Note: the PDK is modified. The flow below ran on IHP SG13G2 with a modified .lib file, in which the cells' delays, pin capacitances and power were randomly rescaled. The results are therefore not those of the original IHP SG13G2. The other PDK files (.lef, .gds, wire RC) are unchanged.

==> config.mk <==
export PLATFORM = ihp-sg13g2
export DESIGN_NAME = omr_sheet_loader
export DESIGN_NICKNAME = d
export VERILOG_FILES = /design/src/rtl/omr_sheet_loader.sv
export SDC_FILE = /design/constraint.sdc
export NUM_CORES = 1
export LEC_CHECK = 0
export BUFFER_PORTS_ARGS = -buffer_cell sg13g2_buf_1
export CORE_ASPECT_RATIO = 0.5
export CORE_UTILIZATION = 45
export CTS_CLUSTER_DIAMETER = 150
export DETAILED_ROUTE_END_ITERATION = 8
export LIB_FILES = /design/modified/sg13g2_stdcell_typ_1p20V_25C.lib
export PLACE_DENSITY = 0.8
export SYNTH_ARGS = -nofsm -noshare
export SYNTH_HDL_FRONTEND = slang
export SYNTH_SLANG_ARGS = --single-unit
==> constraint.sdc <==
create_clock -name clk -period 1.44 [get_ports clk]
set_input_delay 0.216 -clock clk [delete_from_list [all_inputs] [get_ports clk]]
set_output_delay 0.216 -clock clk [all_outputs]
set_load 0.01 [all_outputs]
==> src/rtl/omr_sheet_loader.sv <==
// rtl/omr_sheet_loader.sv - OMR scanner row collector, key latch and student sheet presenter
//
// Purpose: collects one bubble row per beat into an answer word, sanitises each row
//    (one-hot kept, anything else zeroed and flagged), latches good key sheets and
//    presents student sheets downstream through a valid/ready handshake.
// Ports:
//    clk, reset           clock, synchronous active-high reset
//    row_valid/row_ready  scanner row handshake; row_data bubbles (bit0=A .. bit3=D)
//    row_first            row is question 0 of a new sheet
//    row_is_key           sheet is an answer key (sampled with row_first)
//    key_answers          held key word, key_valid set once a good key is loaded
//    key_err              1-cycle pulse when a key sheet has a blank/multi-mark row
//    sheet_answers        sanitised student word, sheet_invalid per-question flags
//    sheet_valid/ready    student sheet handshake to the grader
//    frame_err            1-cycle pulse on a row_first framing violation
//    sheet_count          accepted student sheets, saturating
module omr_sheet_loader #(
   parameter int NUM_Q = 10,
   parameter int CNT_W = 8
) (
   input  logic                 clk,
   input  logic                 reset,
   input  logic                 row_valid,
   output logic                 row_ready,
   input  logic [3:0]           row_data,
   input  logic                 row_first,
   input  logic                 row_is_key,
   output logic [4*NUM_Q-1:0]   key_answers,
   output logic                 key_valid,
   output logic                 key_err,
   output logic [4*NUM_Q-1:0]   sheet_answers,
   output logic [NUM_Q-1:0]     sheet_invalid,
   output logic                 sheet_valid,
   input  logic                 sheet_ready,
   output logic                 frame_err,
   output logic [CNT_W-1:0]     sheet_count
);

   localparam int IDX_W = (NUM_Q > 1) ? $clog2(NUM_Q) : 1;
   localparam logic [IDX_W-1:0] LAST_IDX = IDX_W'(NUM_Q - 1);

   localparam logic [1:0] S_IDLE    = 2'd0;
   localparam logic [1:0] S_COLLECT = 2'd1;
   localparam logic [1:0] S_PRESENT = 2'd2;

   logic [1:0]             state;
   logic [IDX_W-1:0]       idx;
   logic                   is_key;
   logic [4*NUM_Q-1:0]     acc_answers;
   logic [NUM_Q-1:0]       acc_invalid;

   logic                   beat;
   logic                   onehot;
   logic                   take;
   logic                   bad_frame;
   logic                   last;
   logic                   cur_key;
   logic [IDX_W-1:0]       pos;
   logic [4*NUM_Q-1:0]     next_answers;
   logic [NUM_Q-1:0]       next_invalid;

   assign row_ready = (state != S_PRESENT);

   always_comb begin
      beat      = row_valid && row_ready;
      onehot    = (row_data == 4'b0001) || (row_data == 4'b0010) ||
                  (row_data == 4'b0100) || (row_data == 4'b1000);
      // A row_first beat always restarts at question 0 with a clean accumulator,
      // so a partial sheet interrupted by a new sheet leaves nothing behind.
      pos       = row_first ? '0 : idx;
      cur_key   = row_first ? row_is_key : is_key;
      take      = beat && (row_first || (state == S_COLLECT));
      bad_frame = beat && (((state == S_IDLE) && !row_first) ||
                           ((state == S_COLLECT) && row_first));
      last      = (pos == LAST_IDX);
      next_answers = row_first ? '0 : acc_answers;
      next_invalid = row_first ? '0 : acc_invalid;
      for (int i = 0; i < NUM_Q; i++) begin
         if (IDX_W'(i) == pos) begin
            next_answers[4*i +: 4] = onehot ? row_data : 4'b0000;
            next_invalid[i]        = !onehot;
         end
      end
   end

   always_ff @(posedge clk) begin
      if (reset) begin
         state         <= S_IDLE;
         idx           <= '0;
         is_key        <= 1'b0;
         acc_answers   <= '0;
         acc_invalid   <= '0;
         key_answers   <= '0;
         key_valid     <= 1'b0;
         key_err       <= 1'b0;
         sheet_answers <= '0;
         sheet_invalid <= '0;
         sheet_valid   <= 1'b0;
         frame_err     <= 1'b0;
         sheet_count   <= '0;
      end else begin
         frame_err <= bad_frame;
         key_err   <= 1'b0;
         if (take) begin
            acc_answers <= next_answers;
            acc_invalid <= next_invalid;
            is_key      <= cur_key;
            if (last) begin
               idx <= '0;
               if (cur_key) begin
                  state <= S_IDLE;
                  if (|next_invalid) begin
                     key_err <= 1'b1;
                  end else begin
                     key_answers <= next_answers;
                     key_valid   <= 1'b1;
                  end
               end else begin
                  state         <= S_PRESENT;
                  sheet_answers <= next_answers;
                  sheet_invalid <= next_invalid;
                  sheet_valid   <= 1'b1;
               end
            end else begin
               idx   <= pos + IDX_W'(1);
               state <= S_COLLECT;
            end
         end
         if ((state == S_PRESENT) && sheet_ready) begin
            sheet_valid <= 1'b0;
            state       <= S_IDLE;
            if (sheet_count != {CNT_W{1'b1}}) begin
               sheet_count <= sheet_count + CNT_W'(1);
            end
         end
      end
   end

endmodule

==> ihp-sg13g2_excerpts/config.mk <==
# Some lines of ihp-sg13g2/config.mk
# The design's config.mk overrides what is set with ?=.
export DONT_USE_CELLS += \
sg13g2_lgcp_1 \
sg13g2_sighold \
sg13g2_slgcp_1 \
sg13g2_dfrbp_2
export MIN_ROUTING_LAYER    ?= Metal2
export MAX_ROUTING_LAYER    ?= Metal5
==> ihp-sg13g2_excerpts/tech.lef <==
# Some lines of ihp-sg13g2/lef/sg13g2_tech.lef
LAYER Metal1
  TYPE ROUTING ;
  DIRECTION HORIZONTAL ;
  PITCH 0.42 ;
  WIDTH 0.16 ;
END Metal1
LAYER Metal2
  TYPE ROUTING ;
  DIRECTION VERTICAL ;
  PITCH 0.48 ;
  WIDTH 0.20 ;
END Metal2
LAYER Metal3
  TYPE ROUTING ;
  DIRECTION HORIZONTAL ;
  PITCH 0.42 ;
  WIDTH 0.20 ;
END Metal3
LAYER Metal4
  TYPE ROUTING ;
  DIRECTION VERTICAL ;
  PITCH 0.48 ;
  WIDTH 0.20 ;
END Metal4
LAYER Metal5
  TYPE ROUTING ;
  DIRECTION HORIZONTAL ;
  PITCH 0.42 ;
  WIDTH 0.20 ;
END Metal5
# Some lines of ihp-sg13g2/lef/sg13g2_stdcell.lef
SITE CoreSite
  CLASS CORE ;
  SIZE 0.48 BY 3.78 ;
END CoreSite
==> ihp-sg13g2_excerpts/setRC.tcl <==
# Some lines of ihp-sg13g2/setRC.tcl
# kohm/um and pF/um, for estimates until the routed wires are extracted.
set_layer_rc -layer Metal2 -resistance 2.53519E-03 -capacitance 1.69121E-04
set_layer_rc -layer Metal3 -resistance 1.54329E-03 -capacitance 1.82832E-04
set_layer_rc -layer Metal4 -resistance 6.31424E-04 -capacitance 1.66454E-04
set_layer_rc -layer Metal5 -resistance 6.84051E-04 -capacitance 8.57431E-05
set_wire_rc -signal -resistance 2.07259E-03 -capacitance 1.73072E-04
set_wire_rc -clock -resistance 2.48603E-03 -capacitance 1.44812E-04
==> ihp-sg13g2_excerpts/modified/cells.lib <==
/* Modified .lib (not the original IHP SG13G2 values) */
/* Excerpt of the modified library that the flow read. It holds, for a selection of cell families,
   the type with the most instances after synthesis of run 1. It also covers part of the worst setup
   path after synthesis of run 1. Some of that path's arcs have their delay table, with only the
   index points near the path's slews and loads. Of an arc's conditions, only those that set its
   delay on the path are kept. Further tables are examples, with their first few index points only.
   Other cells, attributes and tables are omitted. */
/* /design/modified/sg13g2_stdcell_typ_1p20V_25C.lib (modified) */
library (sg13g2_stdcell_typ_1p20V_25C) {
  delay_model : table_lookup;
  capacitive_load_unit (1,pf);
  leakage_power_unit : "1pW";
  time_unit : "1ns";
  voltage_unit : "1V";
  input_threshold_pct_fall : 50;
  input_threshold_pct_rise : 50;
  nom_voltage : 1.2;
  output_threshold_pct_fall : 50;
  output_threshold_pct_rise : 50;
  slew_lower_threshold_pct_fall : 20;
  slew_lower_threshold_pct_rise : 20;
  slew_upper_threshold_pct_fall : 80;
  slew_upper_threshold_pct_rise : 80;
  power_lut_template (POWER_7x7ds1) {
    variable_1 : input_transition_time;
    variable_2 : total_output_net_capacitance;
  }
  lu_table_template (TIMING_DELAY_7x7ds1) {
    variable_1 : input_net_transition;
    variable_2 : total_output_net_capacitance;
  }
  power_lut_template (passive_POWER_7x1ds1) {
    variable_1 : input_transition_time;
  }
  cell (sg13g2_a21o_1) {
    area : 12.7008;
    pin (X) {
      direction : "output";
      function : "((A1*A2)+B1)";
      timing () {
        related_pin : "B1";
        timing_sense : positive_unate;
        timing_type : combinational;
        when : "(A1 * !A2)";
        cell_fall (TIMING_DELAY_7x7ds1) {
          index_1 ("0.0186, 0.0966, 0.174");
          index_2 ("0.001, 0.0234");
          values ( \
            "0.0847318, 0.145468", \
            "0.115197, 0.176283", \
            "0.137389, 0.199902" \
          );
        }
      }
    }
    pin (A1) {
      direction : "input";
      capacitance : 0.00296216;
    }
    pin (A2) {
      direction : "input";
      capacitance : 0.00306;
    }
    pin (B1) {
      direction : "input";
      capacitance : 0.00286848;
    }
  }
  cell (sg13g2_a21oi_1) {
    area : 9.072;
    cell_leakage_power : 61.8176;
    pin (Y) {
      direction : "output";
      function : "!((A1*A2)+B1)";
    }
    pin (A1) {
      direction : "input";
      capacitance : 0.00328517;
    }
    pin (A2) {
      direction : "input";
      capacitance : 0.00332394;
    }
    pin (B1) {
      direction : "input";
      capacitance : 0.00313734;
    }
  }
  cell (sg13g2_and2_1) {
    area : 9.072;
    cell_leakage_power : 64.6767;
    pin (X) {
      direction : "output";
      function : "(A*B)";
      timing () {
        related_pin : "A";
        timing_sense : positive_unate;
        timing_type : combinational;
        cell_rise (TIMING_DELAY_7x7ds1) {
          index_1 ("0.0186, 0.0966, 0.174");
          index_2 ("0.001, 0.0234");
          values ( \
            "0.0609937, 0.124275", \
            "0.0906082, 0.154785", \
            "0.110042, 0.174979" \
          );
        }
      }
    }
    pin (A) {
      direction : "input";
      capacitance : 0.00302565;
    }
    pin (B) {
      direction : "input";
      capacitance : 0.00301798;
    }
  }
  cell (sg13g2_buf_1) {
    area : 7.2576;
    cell_leakage_power : 86.0473;
    pin (X) {
      direction : "output";
      function : "A";
    }
    pin (A) {
      direction : "input";
      capacitance : 0.00237656;
    }
  }
  cell (sg13g2_buf_8) {
    area : 23.5872;
    pin (X) {
      direction : "output";
      function : "A";
      timing () {
        related_pin : "A";
        timing_sense : positive_unate;
        timing_type : combinational;
        cell_fall (TIMING_DELAY_7x7ds1) {
          index_1 ("0.0186, 0.0966");
          index_2 ("0.001, 0.1872");
          values ( \
            "0.0674537, 0.137585", \
            "0.107212, 0.178638" \
          );
        }
      }
    }
    pin (A) {
      direction : "input";
      capacitance : 0.00899407;
    }
  }
  cell (sg13g2_dfrbpq_1) {
    area : 48.9888;
    cell_leakage_power : 474.78;
    pin (Q) {
      direction : "output";
      function : "IQ";
      timing () {
        related_pin : "CLK";
        timing_sense : non_unate;
        timing_type : rising_edge;
        cell_fall (TIMING_DELAY_7x7ds1) {
          index_1 ("0.0186, 0.0966");
          index_2 ("0.001, 0.0234");
          values ( \
            "0.109542, 0.148474", \
            "0.136245, 0.175266" \
          );
        }
      }
    }
    pin (CLK) {
      direction : "input";
      capacitance : 0.00246502;
      internal_power () {
        rise_power (passive_POWER_7x1ds1) {
          index_1 ("0.0186, 0.0966, 0.174");
          values ( \
            "0.00938978, 0.00906142, 0.00908386" \
          );
        }
      }
    }
    pin (D) {
      direction : "input";
      capacitance : 0.00126346;
    }
    pin (RESET_B) {
      direction : "input";
      capacitance : 0.00452713;
    }
    ff (IQ,IQN) {
      clear : "RESET_B'";
      clocked_on : "CLK";
      next_state : "D";
    }
  }
  cell (sg13g2_inv_1) {
    area : 5.4432;
    cell_leakage_power : 44.7323;
    pin (Y) {
      direction : "output";
      function : "!(A)";
      timing () {
        related_pin : "A";
        timing_sense : negative_unate;
        timing_type : combinational;
        cell_rise (TIMING_DELAY_7x7ds1) {
          index_1 ("0.0186, 0.0966");
          index_2 ("0.001, 0.0234, 0.039");
          values ( \
            "0.0123388, 0.0509381, 0.0768822", \
            "0.0239, 0.0764274, 0.103405" \
          );
        }
      }
    }
    pin (A) {
      direction : "input";
      capacitance : 0.00243733;
    }
  }
  cell (sg13g2_mux2_1) {
    area : 18.144;
    cell_leakage_power : 142.877;
    pin (X) {
      direction : "output";
      function : "(!S*A0)+(S*A1)";
      timing () {
        related_pin : "A0";
        timing_sense : positive_unate;
        timing_type : combinational;
        cell_rise (TIMING_DELAY_7x7ds1) {
          index_1 ("0.0186, 0.0966");
          index_2 ("0.001, 0.0234, 0.039");
          values ( \
            "0.0839835, 0.159055, 0.206242", \
            "0.121735, 0.19716, 0.24445" \
          );
        }
      }
    }
    pin (A0) {
      direction : "input";
      capacitance : 0.00272494;
    }
    pin (A1) {
      direction : "input";
      capacitance : 0.00282692;
    }
    pin (S) {
      direction : "input";
      capacitance : 0.0049493;
    }
  }
  cell (sg13g2_nand2_1) {
    area : 7.2576;
    cell_leakage_power : 77.9958;
    pin (Y) {
      direction : "output";
      function : "!(A*B)";
      internal_power () {
        related_pin : "B";
        rise_power (POWER_7x7ds1) {
          index_1 ("0.0186, 0.0966, 0.174");
          index_2 ("0.001, 0.0234, 0.039");
          values ( \
            "0.00218669, 0.00235208, 0.00232441", \
            "0.00201568, 0.00219948, 0.00220531", \
            "0.0021461, 0.00213035, 0.00217195" \
          );
        }
      }
    }
    pin (A) {
      direction : "input";
      capacitance : 0.00305909;
    }
    pin (B) {
      direction : "input";
      capacitance : 0.00315681;
    }
  }
  cell (sg13g2_nand4_1) {
    area : 10.8864;
    pin (Y) {
      direction : "output";
      function : "!(A*B*C*D)";
      timing () {
        related_pin : "D";
        timing_sense : negative_unate;
        timing_type : combinational;
        cell_fall (TIMING_DELAY_7x7ds1) {
          index_1 ("0.0186, 0.0966");
          index_2 ("0.001, 0.0234");
          values ( \
            "0.0555807, 0.174796", \
            "0.072892, 0.19429" \
          );
        }
      }
    }
    pin (A) {
      direction : "input";
      capacitance : 0.00304329;
    }
    pin (B) {
      direction : "input";
      capacitance : 0.00319096;
    }
    pin (C) {
      direction : "input";
      capacitance : 0.00321081;
    }
    pin (D) {
      direction : "input";
      capacitance : 0.0031793;
    }
  }
  cell (sg13g2_nor2_1) {
    area : 7.2576;
    cell_leakage_power : 48.0956;
    pin (Y) {
      direction : "output";
      function : "!(A+B)";
      timing () {
        related_pin : "A";
        timing_sense : negative_unate;
        timing_type : combinational;
        cell_rise (TIMING_DELAY_7x7ds1) {
          index_1 ("0.0186, 0.0966, 0.174");
          index_2 ("0.001, 0.0234");
          values ( \
            "0.0322999, 0.133146", \
            "0.0505202, 0.157111", \
            "0.0604204, 0.178021" \
          );
        }
      }
      internal_power () {
        related_pin : "B";
        rise_power (POWER_7x7ds1) {
          index_1 ("0.0186, 0.0966, 0.174");
          index_2 ("0.001, 0.0234, 0.039");
          values ( \
            "0.00148145, 0.00175854, 0.0017602", \
            "0.00142613, 0.00159055, 0.00161411", \
            "0.00152832, 0.00157588, 0.00158851" \
          );
        }
      }
    }
    pin (A) {
      direction : "input";
      capacitance : 0.00310149;
    }
    pin (B) {
      direction : "input";
      capacitance : 0.00297744;
    }
  }
  cell (sg13g2_o21ai_1) {
    area : 9.072;
    cell_leakage_power : 63.32;
    pin (Y) {
      direction : "output";
      function : "!((A1+A2)*B1)";
      timing () {
        related_pin : "A1";
        timing_sense : negative_unate;
        timing_type : combinational;
        cell_rise (TIMING_DELAY_7x7ds1) {
          index_1 ("0.0186, 0.0966");
          index_2 ("0.001, 0.0234");
          values ( \
            "0.0481259, 0.161011", \
            "0.0686508, 0.184343" \
          );
        }
      }
    }
    pin (A1) {
      direction : "input";
      capacitance : 0.00394471;
    }
    pin (A2) {
      direction : "input";
      capacitance : 0.0039085;
    }
    pin (B1) {
      direction : "input";
      capacitance : 0.00375527;
    }
  }
  cell (sg13g2_or3_1) {
    area : 12.7008;
    cell_leakage_power : 62.1807;
    pin (X) {
      direction : "output";
      function : "(A+B+C)";
      timing () {
        related_pin : "A";
        timing_sense : positive_unate;
        timing_type : combinational;
        cell_fall (TIMING_DELAY_7x7ds1) {
          index_1 ("0.0186, 0.0966");
          index_2 ("0.001, 0.0234");
          values ( \
            "0.140943, 0.220384", \
            "0.169571, 0.249176" \
          );
        }
      }
    }
    pin (A) {
      direction : "input";
      capacitance : 0.00262017;
    }
    pin (B) {
      direction : "input";
      capacitance : 0.00255291;
    }
    pin (C) {
      direction : "input";
      capacitance : 0.00242711;
    }
  }
  cell (sg13g2_tiehi) {
    area : 7.2576;
    cell_leakage_power : 31.9364;
    pin (L_HI) {
      direction : "output";
      function : "1";
    }
  }
  cell (sg13g2_xor2_1) {
    area : 14.5152;
    cell_leakage_power : 88.7122;
    pin (X) {
      direction : "output";
      function : "(A^B)";
      timing () {
        related_pin : "A";
        timing_sense : non_unate;
        timing_type : combinational;
        cell_rise (TIMING_DELAY_7x7ds1) {
          index_1 ("0.0186, 0.0966, 0.174");
          index_2 ("0.001, 0.0234");
          values ( \
            "0.0575517, 0.186854", \
            "0.0855928, 0.219292", \
            "0.102753, 0.246597" \
          );
        }
      }
    }
    pin (A) {
      direction : "input";
      capacitance : 0.00603253;
    }
    pin (B) {
      direction : "input";
      capacitance : 0.00539239;
    }
  }
}
The following results are with the modified .lib, not the original.
* Word-level counts from Yosys, hierarchy flattened
Index checks and enable logic that the tools add are counted.
** Word-level totals
- Register bits after elaboration :: 159
- Input bits :: 10
- Output and inout bits :: 103
- Word-level logic and storage cells :: 87
** Cells by class
- $add $sub $neg :: 2
- Eq/ne operators :: 18
- Multiplexer cells :: 29
- Bitwise operators :: 4
- Reductions and logical operators :: 21
** Operator list (number)
- $mux 4 :: 13
- $mux 40 :: 1
- $eq 3x4->1 const A :: 4
- $mux 1 :: 12
- $mux 10 :: 1
- $reduce_or 10->1 :: 1
- $add 8x1->8 const B :: 1
- $eq 2x4->1 const A :: 2
- $eq 4x4->1 const A :: 2
- $eq 4x4->1 const B :: 2
- $ne 8x8->1 const B :: 1
- $logic_and 1x1->1 :: 6
- $logic_or 1x1->1 :: 5
- $add 4x1->4 const B :: 1
- $eq 1x4->1 const A :: 1
- $eq 4x1->1 const B :: 1
- $eq 4x2->1 const B :: 1
- $eq 4x3->1 const B :: 1
- $logic_not 4->1 :: 1
- $mux 2 :: 2
- $not 1->1 :: 4
- $reduce_and 4->1 :: 1
- $reduce_or 4->1 :: 1
- $reduce_and 3->1 :: 1
- 7 further kinds :: 8

* Depth between registers and ports, before layout
Gate-level depths: netlist of run 1.
- Depth in word-level cells :: 9
- Mapped depth :: 11
- Mapped depth without buffers :: 6

* Least setup slack after synthesis of run 1
OpenSTA, ideal clock, no wires.
- Path type :: register to register
- Start point :: register idx[0]
- End point :: register key_answers[10]
- Library setup time :: 0.097 ns
- Arrival time :: 1.246 ns
- Required time :: 1.343 ns
- Slack :: 0.097 ns
- Cell stages (with the launch flop) :: 11
- Path buffers :: 4
- Cells stage by stage :: dfrbpq_1 buf_16 buf_16 or2_1 o21ai_1 nand4_1 a21o_1 or3_1 buf_8 buf_16 a221oi_1
** On the way
- Word-level cells in the longest chain between the ends :: 6
** RTL lines
- start: declaration :: line 47 : logic [IDX_W-1:0] idx;
- start signal: assignment :: line 125 : idx <= pos + IDX_W'(1);
- $mux 4 * :: line 70 : pos = row_first ? '0 : idx;
- $eq 1x4->1 (tied with other cells) :: line 79 : if (IDX_W'(i) == pos) begin
- $mux 1 :: line 79
- $reduce_or 10->1 :: line 112 : if (|next_invalid) begin
- $not 1->1 (no source line)
- $reduce_and 4->1 (no source line)
- end signal: assignment :: line 115 : key_answers <= next_answers;
- end: declaration :: line 28 : output logic [4*NUM_Q-1:0] key_answers,
Every way passes the cells marked *; elsewhere a longest branch is shown, timed or not.
A chain may end at the register's enable or synchronous reset.

* Worst setup path in the final report of run 1
Same ends and word-level chain as after synthesis.

* The excerpt's cells in the synthesized netlist of run 1
** Cells by type
- dfrbpq_1 :: number 159, area 7789.2 µm²
- nand2_1 :: number 131, area 950.7 µm²
- nor2_1 :: number 117, area 849.1 µm²
- inv_1 :: number 89, area 484.4 µm²
- a21oi_1 :: number 69, area 626.0 µm²
- buf_1 :: number 57, area 413.7 µm²
- o21ai_1 :: number 55, area 499.0 µm²
- mux2_1 :: number 10, area 181.4 µm²
- and2_1 :: number 8, area 72.6 µm²
- buf_8 :: number 4, area 94.3 µm²
- xor2_1 :: number 4, area 58.1 µm²
- a21o_1 :: number 4, area 50.8 µm²
- or3_1 :: number 3, area 38.1 µm²
- nand4_1 :: number 3, area 32.7 µm²
- tiehi :: number 1, area 7.3 µm²
- other types (17) :: number 196, area 2318.5 µm²
- total :: number 910, area 14465.9 µm²

* Slew, load and delay along the worst setup path after synthesis of run 1
OpenSTA, ideal clock, no wires.
** Launch
- Path type :: register to register
- Launch clock arrival :: 0.0000 ns
** Arcs
- dfrbpq_1 :: pins CLK -> Q, edges rise -> fall, slew at the input 0.0000 ns, load capacitance 0.0176 pF, arc delay 0.1320 ns, output arrival 0.1320 ns
- buf_16 :: pins A -> X, edges fall -> fall, slew at the input 0.0441 ns, load capacitance 0.0314 pF, arc delay 0.0863 ns, output arrival 0.2183 ns
- buf_16 :: pins A -> X, edges fall -> fall, slew at the input 0.0243 ns, load capacitance 0.0316 pF, arc delay 0.0763 ns, output arrival 0.2946 ns
- or2_1 :: pins A -> X, edges fall -> fall, slew at the input 0.0236 ns, load capacitance 0.0038 pF, arc delay 0.1090 ns, output arrival 0.4036 ns
- o21ai_1 :: pins A1 -> Y, edges fall -> rise, slew at the input 0.0324 ns, load capacitance 0.0072 pF, arc delay 0.0830 ns, output arrival 0.4866 ns
- nand4_1 :: pins D -> Y, edges rise -> fall, slew at the input 0.0792 ns, load capacitance 0.0119 pF, arc delay 0.1277 ns, output arrival 0.6143 ns
- a21o_1 :: pins B1 -> X, edges fall -> fall, slew at the input 0.1122 ns, load capacitance 0.0082 pF, arc delay 0.1394 ns, output arrival 0.7536 ns
- or3_1 :: pins A -> X, edges fall -> fall, slew at the input 0.0412 ns, load capacitance 0.0088 pF, arc delay 0.1771 ns, output arrival 0.9307 ns
- buf_8 :: pins A -> X, edges fall -> fall, slew at the input 0.0549 ns, load capacitance 0.0704 pF, arc delay 0.1123 ns, output arrival 1.0430 ns
- buf_16 :: pins A -> X, edges fall -> fall, slew at the input 0.0455 ns, load capacitance 0.0322 pF, arc delay 0.0872 ns, output arrival 1.1302 ns
- a221oi_1 :: pins A2 -> Y, edges fall -> rise, slew at the input 0.0245 ns, load capacitance 0.0012 pF, arc delay 0.1158 ns, output arrival 1.2460 ns
** At the end point
- Arrival time :: 1.2460 ns
- Required time :: 1.3434 ns
- Slack :: 0.0974 ns

The following results are with the modified .lib, not the original.
==> metrics, run 1 <==
CTS tree built; initial antenna violation count 0; hold crit path type in2reg; post-layout util 58.5%; leading area contributor after synthesis dfrbpq_1; GR Overflow Total 0; Multi-input gate area 5290 um^2; core area 31600 um^2; WL final 31400 um; Worst setup SP type flop; drt wl/cell 24.4 um; Tap Cells 0; failing checks max-fanout violations; worst endpoint required time 1740 ps; Setup crit end kind flop; final setup fails 0; worst-case clock buffer depth 3; vias per inst 5.69; CTS root buffer buf_8; yosys warns 1; dominant cells by area after synthesis dfrbpq_1 (54%), nand2_1 (6.6%), nor2_1 (5.9%), a21oi_1 (4.3%), a221oi_1 (4.1%); ys flop type dfrbpq_1; Hold Fails Final Rpt 0; vias in the first global route 7471; max_cap viols 0; Avg Inst Size Synth 15.9 um^2; TNS Setup 0 ps; total CTS buffers 49; HPWL Detailed 24000 um; Area growth syn-to-layout 27.7%; IR drop worst, VDD 10600 uV; overall global routing resource usage 9.00%; H-tree levels 5; Final Cycle Share 95.5%; largest net degree at the start of global routing 17; crit-path max FO 8; CTS Sinks 159; routability cong. 0.479; Starting Density 45.8%; Yosys reg bits 159; Period minus WS final 1370 ps; Iter 0 DRT Violations 455; fill cell count 1623; port bufs 112; Arrival @ worst endpoint 1680 ps; Worst-Skew Late Latency 410 ps; vias 7330; Final nets 1299; Mapped Cells 910; Die ar. 46700 um^2; Clock transition at path regs 30 ps; post-synth top area share 53.8%; post-synth cell types 32; max-fanout violation count 1; outcome finished with violations; Pleak 0.569 uW; WL Metal2 17200 um; post-route ant nets 0; routed wl Metal3 13100 um; Ant. Diodes 0; relative max-transition margin 88.7%; num ports 113; power per cell area 539 nW/um^2; Mapped Area 14500 um^2; # rows 33; Worst Tran Pin Value 284 ps; Detail Route Metal4 WL 1080 um; DR top layer Metal5; Seq. cell area 7800 um^2; DR pass1 iterations 5; Die Width 289 um; Design Power 9960 uW; worst setup path class reg2reg; Clock Skews 15.4 ps; share of post-route cells with drive strength above 1 8.15%; die height 162 um; first-pass GRT wire length 50300 um; Peak Freq 0.728 GHz; register area share after synthesis 53.8%; Max Transition Viols Final 0; DRC errors left 0
==> cell families after synthesis <==
group / Yosys count / share of synthesized area, %
and+or+nand+nor: 390 / 21.8
buffers and inverters: 168 / 9.68
other: 1 / 0.0502
muxes: 10 / 1.25
DFF: 159 / 53.8
xor gates and xnor gates: 6 / 0.602
AOI/OAI and AO/OA: 176 / 12.8
==> worst max-delay path, cell delays in order, from the launching register on <==
cell and delay (ps):
dfrbpq_2 150, buf_2 100, nor2_2 80, a21o_1 120, nand4_1 120, a21o_1 140
or3_1 210, buf_8 130, buf_8 90, a221oi_1 140
==> synthesized netlist by cell type (4+ instances only) <==
| cell | count |
|---|---|
| nand2b_1 | 7 |
| xor2_1 | 4 |
| and2_1 | 8 |
| buf_16 | 6 |
| a21o_1 | 4 |
| nor2_1 | 117 |
| buf_2 | 7 |
| buf_1 | 57 |
| nor2b_1 | 12 |
| buf_4 | 5 |
| a221oi_1 | 41 |
| dfrbpq_1 | 159 |
| inv_1 | 89 |
| nand2_1 | 131 |
| nor3_1 | 53 |
| a22oi_1 | 7 |
| a21oi_1 | 69 |
| o21ai_1 | 55 |
| mux2_1 | 10 |
| nand3_1 | 40 |
| nand3b_1 | 6 |
| buf_8 | 4 |
==> power by group <==
group          switching, uW  internal (uW)  total [uW]
registers               39.1           5180        5220
logic                    347            139         486
clock network           1470           2780        4250
total                   1860           8100        9960
==> sequential cells by signal, summed over array words and instances (netlist names), 2 cells and up <==
register and count:
idx 4, key_answers 40, sheet_count 8, acc_answers 40, acc_invalid 10, sheet_invalid 10, state 2, sheet_answers 40
==> layer usage <==
layer	track usage (%)	vias to the layer above
Metal1	-	3747
Metal4	0.0378	2
Metal5	0	-
Metal3	13.4	239
Metal2	23.9	3342
==> final timing paths <==
kind	slack, ps	from	cells after the start	to
setup / recovery	70	idx[0]$_SDFFE_PP0P_	9	key_answers[10]$_SDFFE_PP0P_
hold / removal	90	sheet_ready	5	sheet_count[6]$_SDFFE_PP0P_
setup reg to reg	70	idx[0]$_SDFFE_PP0P_	9	key_answers[10]$_SDFFE_PP0P_
hold reg to reg	210	sheet_answers[27]$_SDFFE_PP0P_	2	sheet_answers[27]$_SDFFE_PP0P_
==> per-stage QoR <==
step                hold WS, ps  instance area, um^2  cells  worst slack [ps]
finish                     87.3                18500   1288              65.5
global route               84.6                18500   1288            -0.814
CTS                        72.7                18400   1286              4.04
detailed placement          203                16900   1235              -128
global placement            203                16900   1235             -49.9
floorplan                   201                15600   1068              97.4
==> what timing repair did <==
item / 4_1_cts / 5_1_grt
hold buffers: 1 / 0
hold endpoints to repair: 1 / 0
endpoints found under the setup margin: 0 / 37
setup buffers: 0 / 2
gates resized for setup: 0 / 14
==> placed cells by master, fill, tap and decap left out, types with 16 or more instances in the layout <==
cell type	instances
a221oi_1	41
nor2_1	117
inv_1	89
nand2_1	130
dfrbpq_1	155
a21oi_1	69
tiehi	159
buf_16	16
nand3_1	40
nor3_1	52
o21ai_1	55
buf_8	53
buf_2	17
buf_1	203
==> final cells by class <==
cell class                 instances  share of cell area [%]
clock buffer                      50                    8.19
inverter                          89                    2.62
multi-input combinational        582                    28.6
sequential                       159                    42.2
tie                              159                    6.25
timing repair buffer             249                    12.1
(Power assumes the default switching activity.)
==> run 2: changes to the inputs <==
--- a/config.mk
+++ b/config.mk
@@ -5,13 +5,15 @@
 export SDC_FILE = /design/constraint.sdc
 export NUM_CORES = 1
 export LEC_CHECK = 0
+export ABC_AREA = 1
 export BUFFER_PORTS_ARGS = -buffer_cell sg13g2_buf_1
 export CORE_ASPECT_RATIO = 0.5
+export CORE_MARGIN = 20
 export CORE_UTILIZATION = 45
 export CTS_CLUSTER_DIAMETER = 150
 export DETAILED_ROUTE_END_ITERATION = 8
 export LIB_FILES = /design/modified/sg13g2_stdcell_typ_1p20V_25C.lib
-export PLACE_DENSITY = 0.8
+export PLACE_DENSITY = 0.79
 export SYNTH_ARGS = -nofsm -noshare
 export SYNTH_HDL_FRONTEND = slang
 export SYNTH_SLANG_ARGS = --single-unit
The following results are with the modified .lib, not the original.
==> metrics, run 2 <==
TNS Setup 0 ps; GR Overflow Total 0; fill cell count 1682; dominant cells by area after synthesis dfrbpq_1 (50%), o21ai_1 (10%), inv_1 (5.6%), nand2_1 (4.3%), nand2b_2 (3.7%); drt wl/cell 23.5 um; Clock Skews 11.0 ps; ys flop type dfrbpq_1; Starting Density 47.3%; die height 171 um; post-synth top area share 50.5%; hold endpoint state[1]$_SDFFE_PP0P_; post-layout util 60.2%; Crit path largest cell delay 380 ps; commonest non-fill, non-tap cell in the layout buf_1; crit-path cells dlygate4sd3_1 > buf_1 > nand3_1 > buf_1 > inv_1 > buf_8 > buf_8 > buf_2 > buf_2 > nand3_1 > o21ai_1 > nand2_1 > inv_1; Critical R2R Capture idx[3]$_SDFFE_PP0P_; leading area contributor after synthesis dfrbpq_1; Period minus WS final 1300 ps; Worst Tran Pin Value 247 ps; Area growth syn-to-layout 27.3%; relative max-transition margin 90.1%; commonest cells after routing, fill and taps aside buf_1 (204), o21ai_1 (170), inv_1 (159), dfrbpq_1 (159), tiehi (159); hold depth 6; DR pass1 iterations 5; worst-case clock buffer depth 3; Largest regs acc_answers (40), key_answers (40), sheet_answers (40); Multi-input gate area 5760 um^2; failing checks max-fanout violations; routability cong. 0.485; largest net degree at the start of global routing 17; Seq. cell area 7790 um^2; worst endpoint required time 1770 ps; RSZ-0062 raised after global routing false; vias in the first global route 7659; Mapped Cells 990; count leader, synth o21ai_1; Worst setup SP type primary input; Hold Fails Final Rpt 0; Tap Cells 0; outcome finished with violations; # rows 33; hold path start sheet_ready; max_cap viols 0; Max Transition Viols Final 0; core area 32600 um^2; H-tree levels 5; CTS root buffer buf_8; Die ar. 51600 um^2; Setup crit end kind flop; Critical R2R Launch state[0]$_SDFFE_PP0P_; worst reg2reg path depth 13; Iter 0 DRT Violations 434; Clock transition at path regs 30 ps; Arrival @ worst endpoint 1630 ps; yosys warns 1; DRC errors left 0; post-synth cell types 26; HPWL Detailed 24800 um; Hold Slack 96.5 ps; CP max-delay cell dlygate4sd3_1; final setup fails 0; first-pass GRT wire length 50900 um; power per cell area 515 nW/um^2; DP Area 18100 um^2; CTS Sinks 159; IR drop worst, VDD 15700 uV; Worst-Skew Late Latency 410 ps; initial antenna violation count 0; CTS tree built; crit-path max FO 8; register area share after synthesis 50.5%; port bufs 112; WL final 32500 um; Mapped Area 15400 um^2; Die Width 302 um; Design Power 10100 uW; Ant. Diodes 0; Final Cycle Share 90.6%; Peak Freq 0.766 GHz; Yosys reg bits 159; Pleak 0.584 uW; overall global routing resource usage 8.36%; post-route ant nets 0; Final nets 1394; vias 7619; flop-to-flop setup slack 160 ps; share of post-route cells with drive strength above 1 15.0%; total CTS buffers 49; vias per inst 5.51; synth cell count leaders o21ai_1 (170), dfrbpq_1 (159), inv_1 (159); max-fanout violation count 1; post-route cell area 19600 um^2; Avg Inst Size Synth 15.6 um^2; num ports 113; hold crit path type in2reg; worst setup path class in2reg
## run 2: changes by cell type after synthesis, sizes merged, moves of 39 or more
cell	previous run	this run
o21ai	55	170
nor2	118	20
inv	89	165
nor3	54	2
nand2b	7	55
a221oi	41	0
a21o	4	44
nand4	3	42
## run 2: cell families after synthesis
family	count (synthesis)	synth area share, %
buffers and inverters	244	12.1
flip-flops	159	50.5
AND/OR/NAND/NOR	324	20.8
XOR/XNOR	2	0.188
AO/OA/AOI/OAI	260	16.3
other	1	0.0470
## run 2: power by group
part | switching, uW | internal (uW) | total, uW
clock network | 1470 | 2780 | 4250
registers | 43.5 | 5200 | 5240
logic | 432 | 199 | 632
## run 2: per-stage QoR
| step | instances | worst slack, ps |
|---|---|---|
| after floorplan | 1148 | 181 |
| after global routing | 1383 | 73.9 |
| after global placement | 1330 | 29.6 |
| final | 1383 | 135 |
| after CTS | 1383 | 54.0 |
| after detailed placement | 1331 | -242 |
## run 2: critical path, delay by kind of cell
kind,cells,cell delay [ps]
simple gates,3,180
buf+inv,9,1200
compound gates,1,30
## run 2: how the worst max path moves through the flow
stage	startpoint	to	slack (ps)
6_report	row_valid	idx[3]$_SDFFE_PP0P_	140
5_1_grt	row_valid	idx[3]$_SDFFE_PP0P_	70
4_1_cts	row_valid	idx[3]$_SDFFE_PP0P_	50
3_5_place_dp	row_first	idx[3]$_SDFFE_PP0P_	-240
3_3_place_gp	row_first	sheet_answers[1]$_SDFFE_PP0P_	30
2_1_floorplan	row_first	key_answers[35]$_SDFFE_PP0P_	180
## run 2: final cells by class
class	count	share of cell area [%]
clock buffers	50	7.71
inverters	165	4.68
multi-input cells	586	29.3
flip-flops and latches	159	39.7
tie cells	159	5.88
repair buffers	264	12.8
## run 2: repair_timing
action / CTS / global route
setup endpoints to repair: 0 / 8
setup buffers: 0 / 0
gates resized for setup: 0 / 1
hold buffers: 2 / 0
hold endpoints to repair: 2 / 0
## run 2: routing by layer
layer | routed length [um] | vias up | GRT usage, %
Metal1 | - | 3949 | -
Metal2 | 18100 | 3351 | 22.5
Metal3 | 12500 | 314 | 11.7
Metal4 | 1800 | 5 | 0.525
Metal5 | 33 | - | 0
==> run 3: changes to the inputs <==
--- a/config.mk
+++ b/config.mk
@@ -7,7 +7,7 @@
 export LEC_CHECK = 0
 export ABC_AREA = 1
 export BUFFER_PORTS_ARGS = -buffer_cell sg13g2_buf_1
-export CORE_ASPECT_RATIO = 0.5
+export CORE_ASPECT_RATIO = 2
 export CORE_MARGIN = 20
 export CORE_UTILIZATION = 45
 export CTS_CLUSTER_DIAMETER = 150
The following results are with the modified .lib, not the original.
==> metrics, run 3 (synthesis results as in run 2) <==
final setup fails 0; die height 302 um; Arrival @ worst endpoint 1540 ps; drt wl/cell 22.8 um; Seq. cell area 7790 um^2; vias per inst 5.46; Max Transition Viols Final 0; Area growth syn-to-layout 26.5%; crit-path max FO 7; total CTS buffers 49; vias 7527; post-route cell area 19500 um^2; HPWL Detailed 24300 um; max_cap viols 0; post-layout util 58.1%; Clock transition at path regs 30 ps; Largest regs acc_answers (40), key_answers (40), sheet_answers (40); DP Area 18000 um^2; commonest cells after routing, fill and taps aside buf_1 (207), o21ai_1 (170), inv_1 (159), dfrbpq_1 (159), tiehi (159); Hold Fails Final Rpt 0; largest net degree at the start of global routing 17; final cell count without fillers 1378; dpl cells 1326; Multi-input gate area 5760 um^2; fill cell count 1852; WL final 31400 um; DR pass1 iterations 5; Final nets 1389; # rows 68; Tap Cells 0; outcome finished with violations; IR drop worst, VDD 14800 uV; Worst setup SP type flop; num ports 113; Peak Freq 0.811 GHz; Setup crit end kind flop; vias in the first global route 7340; hold crit path type in2reg; Pleak 0.610 uW; Worst-Skew Late Latency 410 ps; max-fanout violation count 1; GR Overflow Total 0; Iter 0 DRT Violations 388; Period minus WS final 1230 ps; worst-case clock buffer depth 3; failing checks max-fanout violations; RSZ-0062 raised after global routing false; initial antenna violation count 0; Starting Density 46.0%; worst setup path class reg2reg; CTS root buffer buf_8; Final Cycle Share 85.7%; DRC errors left 0; core area 33600 um^2; share of post-route cells with drive strength above 1 14.4%; first-pass GRT wire length 48600 um; overall global routing resource usage 8.34%; routability cong. 0.502; power per cell area 518 nW/um^2; H-tree levels 5; port bufs 112; post-route ant nets 0; CTS tree built; Die Width 171 um; Ant. Diodes 0; relative max-transition margin 89.1%; Clock Skews 9.29 ps; CTS Sinks 159; worst endpoint required time 1750 ps; commonest non-fill, non-tap cell in the layout buf_1; Worst Tran Pin Value 273 ps; Die ar. 51600 um^2
run 3: changes by cell type in the layout (fill, tap and decap cells not counted), sizes merged:
cell  before  now
buf      312  307
run 3: worst max-delay path, stage by stage (launching register included):
cell,delay (ps)
dfrbpq_1,140
inv_1,50
nand3_1,100
inv_2,30
nand2_1,100
nor3_1,170
buf_2,200
buf_1,190
nand2_1,60
a21oi_1,100
run 3: per-layer routing:
| layer | vias up | wire, um | global-route usage, % |
|---|---|---|---|
| Metal4 | 4 | 1680 | 0.194 |
| Metal5 | - | 15 | 0 |
| Metal3 | 280 | 12100 | 11.3 |
| Metal1 | 3948 | - | - |
| Metal2 | 3295 | 17600 | 23.3 |
run 3: final timing paths:
check                         startpoint                          end  slack (ps)  depth (start not counted)
max                  idx[1]$_SDFFE_PP0P_           key_err$_SDFF_PP0_         210                          9
max reg2reg          idx[1]$_SDFFE_PP0P_           key_err$_SDFF_PP0_         210                          9
min                          sheet_ready        state[0]$_SDFFE_PP0P_          80                          6
min reg2reg  sheet_count[3]$_SDFFE_PP0P_  sheet_count[3]$_SDFFE_PP0P_         210                          2
run 3: report_power, final:
| group | switching (uW) | internal (uW) |
|---|---|---|
| registers | 43.2 | 5200 |
| logic | 424 | 218 |
| clock network | 1450 | 2780 |
run 3: cell type report:
type | instances | area share (%)
clock buffers | 50 | 7.76
inverters | 165 | 4.71
multi-input cells | 586 | 29.5
flip-flops and latches | 159 | 39.9
tie cells | 159 | 5.91
repair buffers | 259 | 12.2
run 3: per-stage QoR:
step                setup WS (ps)  setup TNS [ps]  hold slack [ps]  total power (uW)
floorplan                     181               0              200              5680
global placement             27.6               0              203              5880
detailed placement          -11.1           -46.0              207              5900
CTS                           194               0             54.1             10200
global route                 77.2               0             62.1             10400
finish                        206               0             77.6             10100
run 3: timing repair:
item / CTS / global route
hold buffers: 2 / 0
setup buffers: 0 / 0
gates resized for setup: 0 / 0
endpoints found under the hold margin: 2 / 0
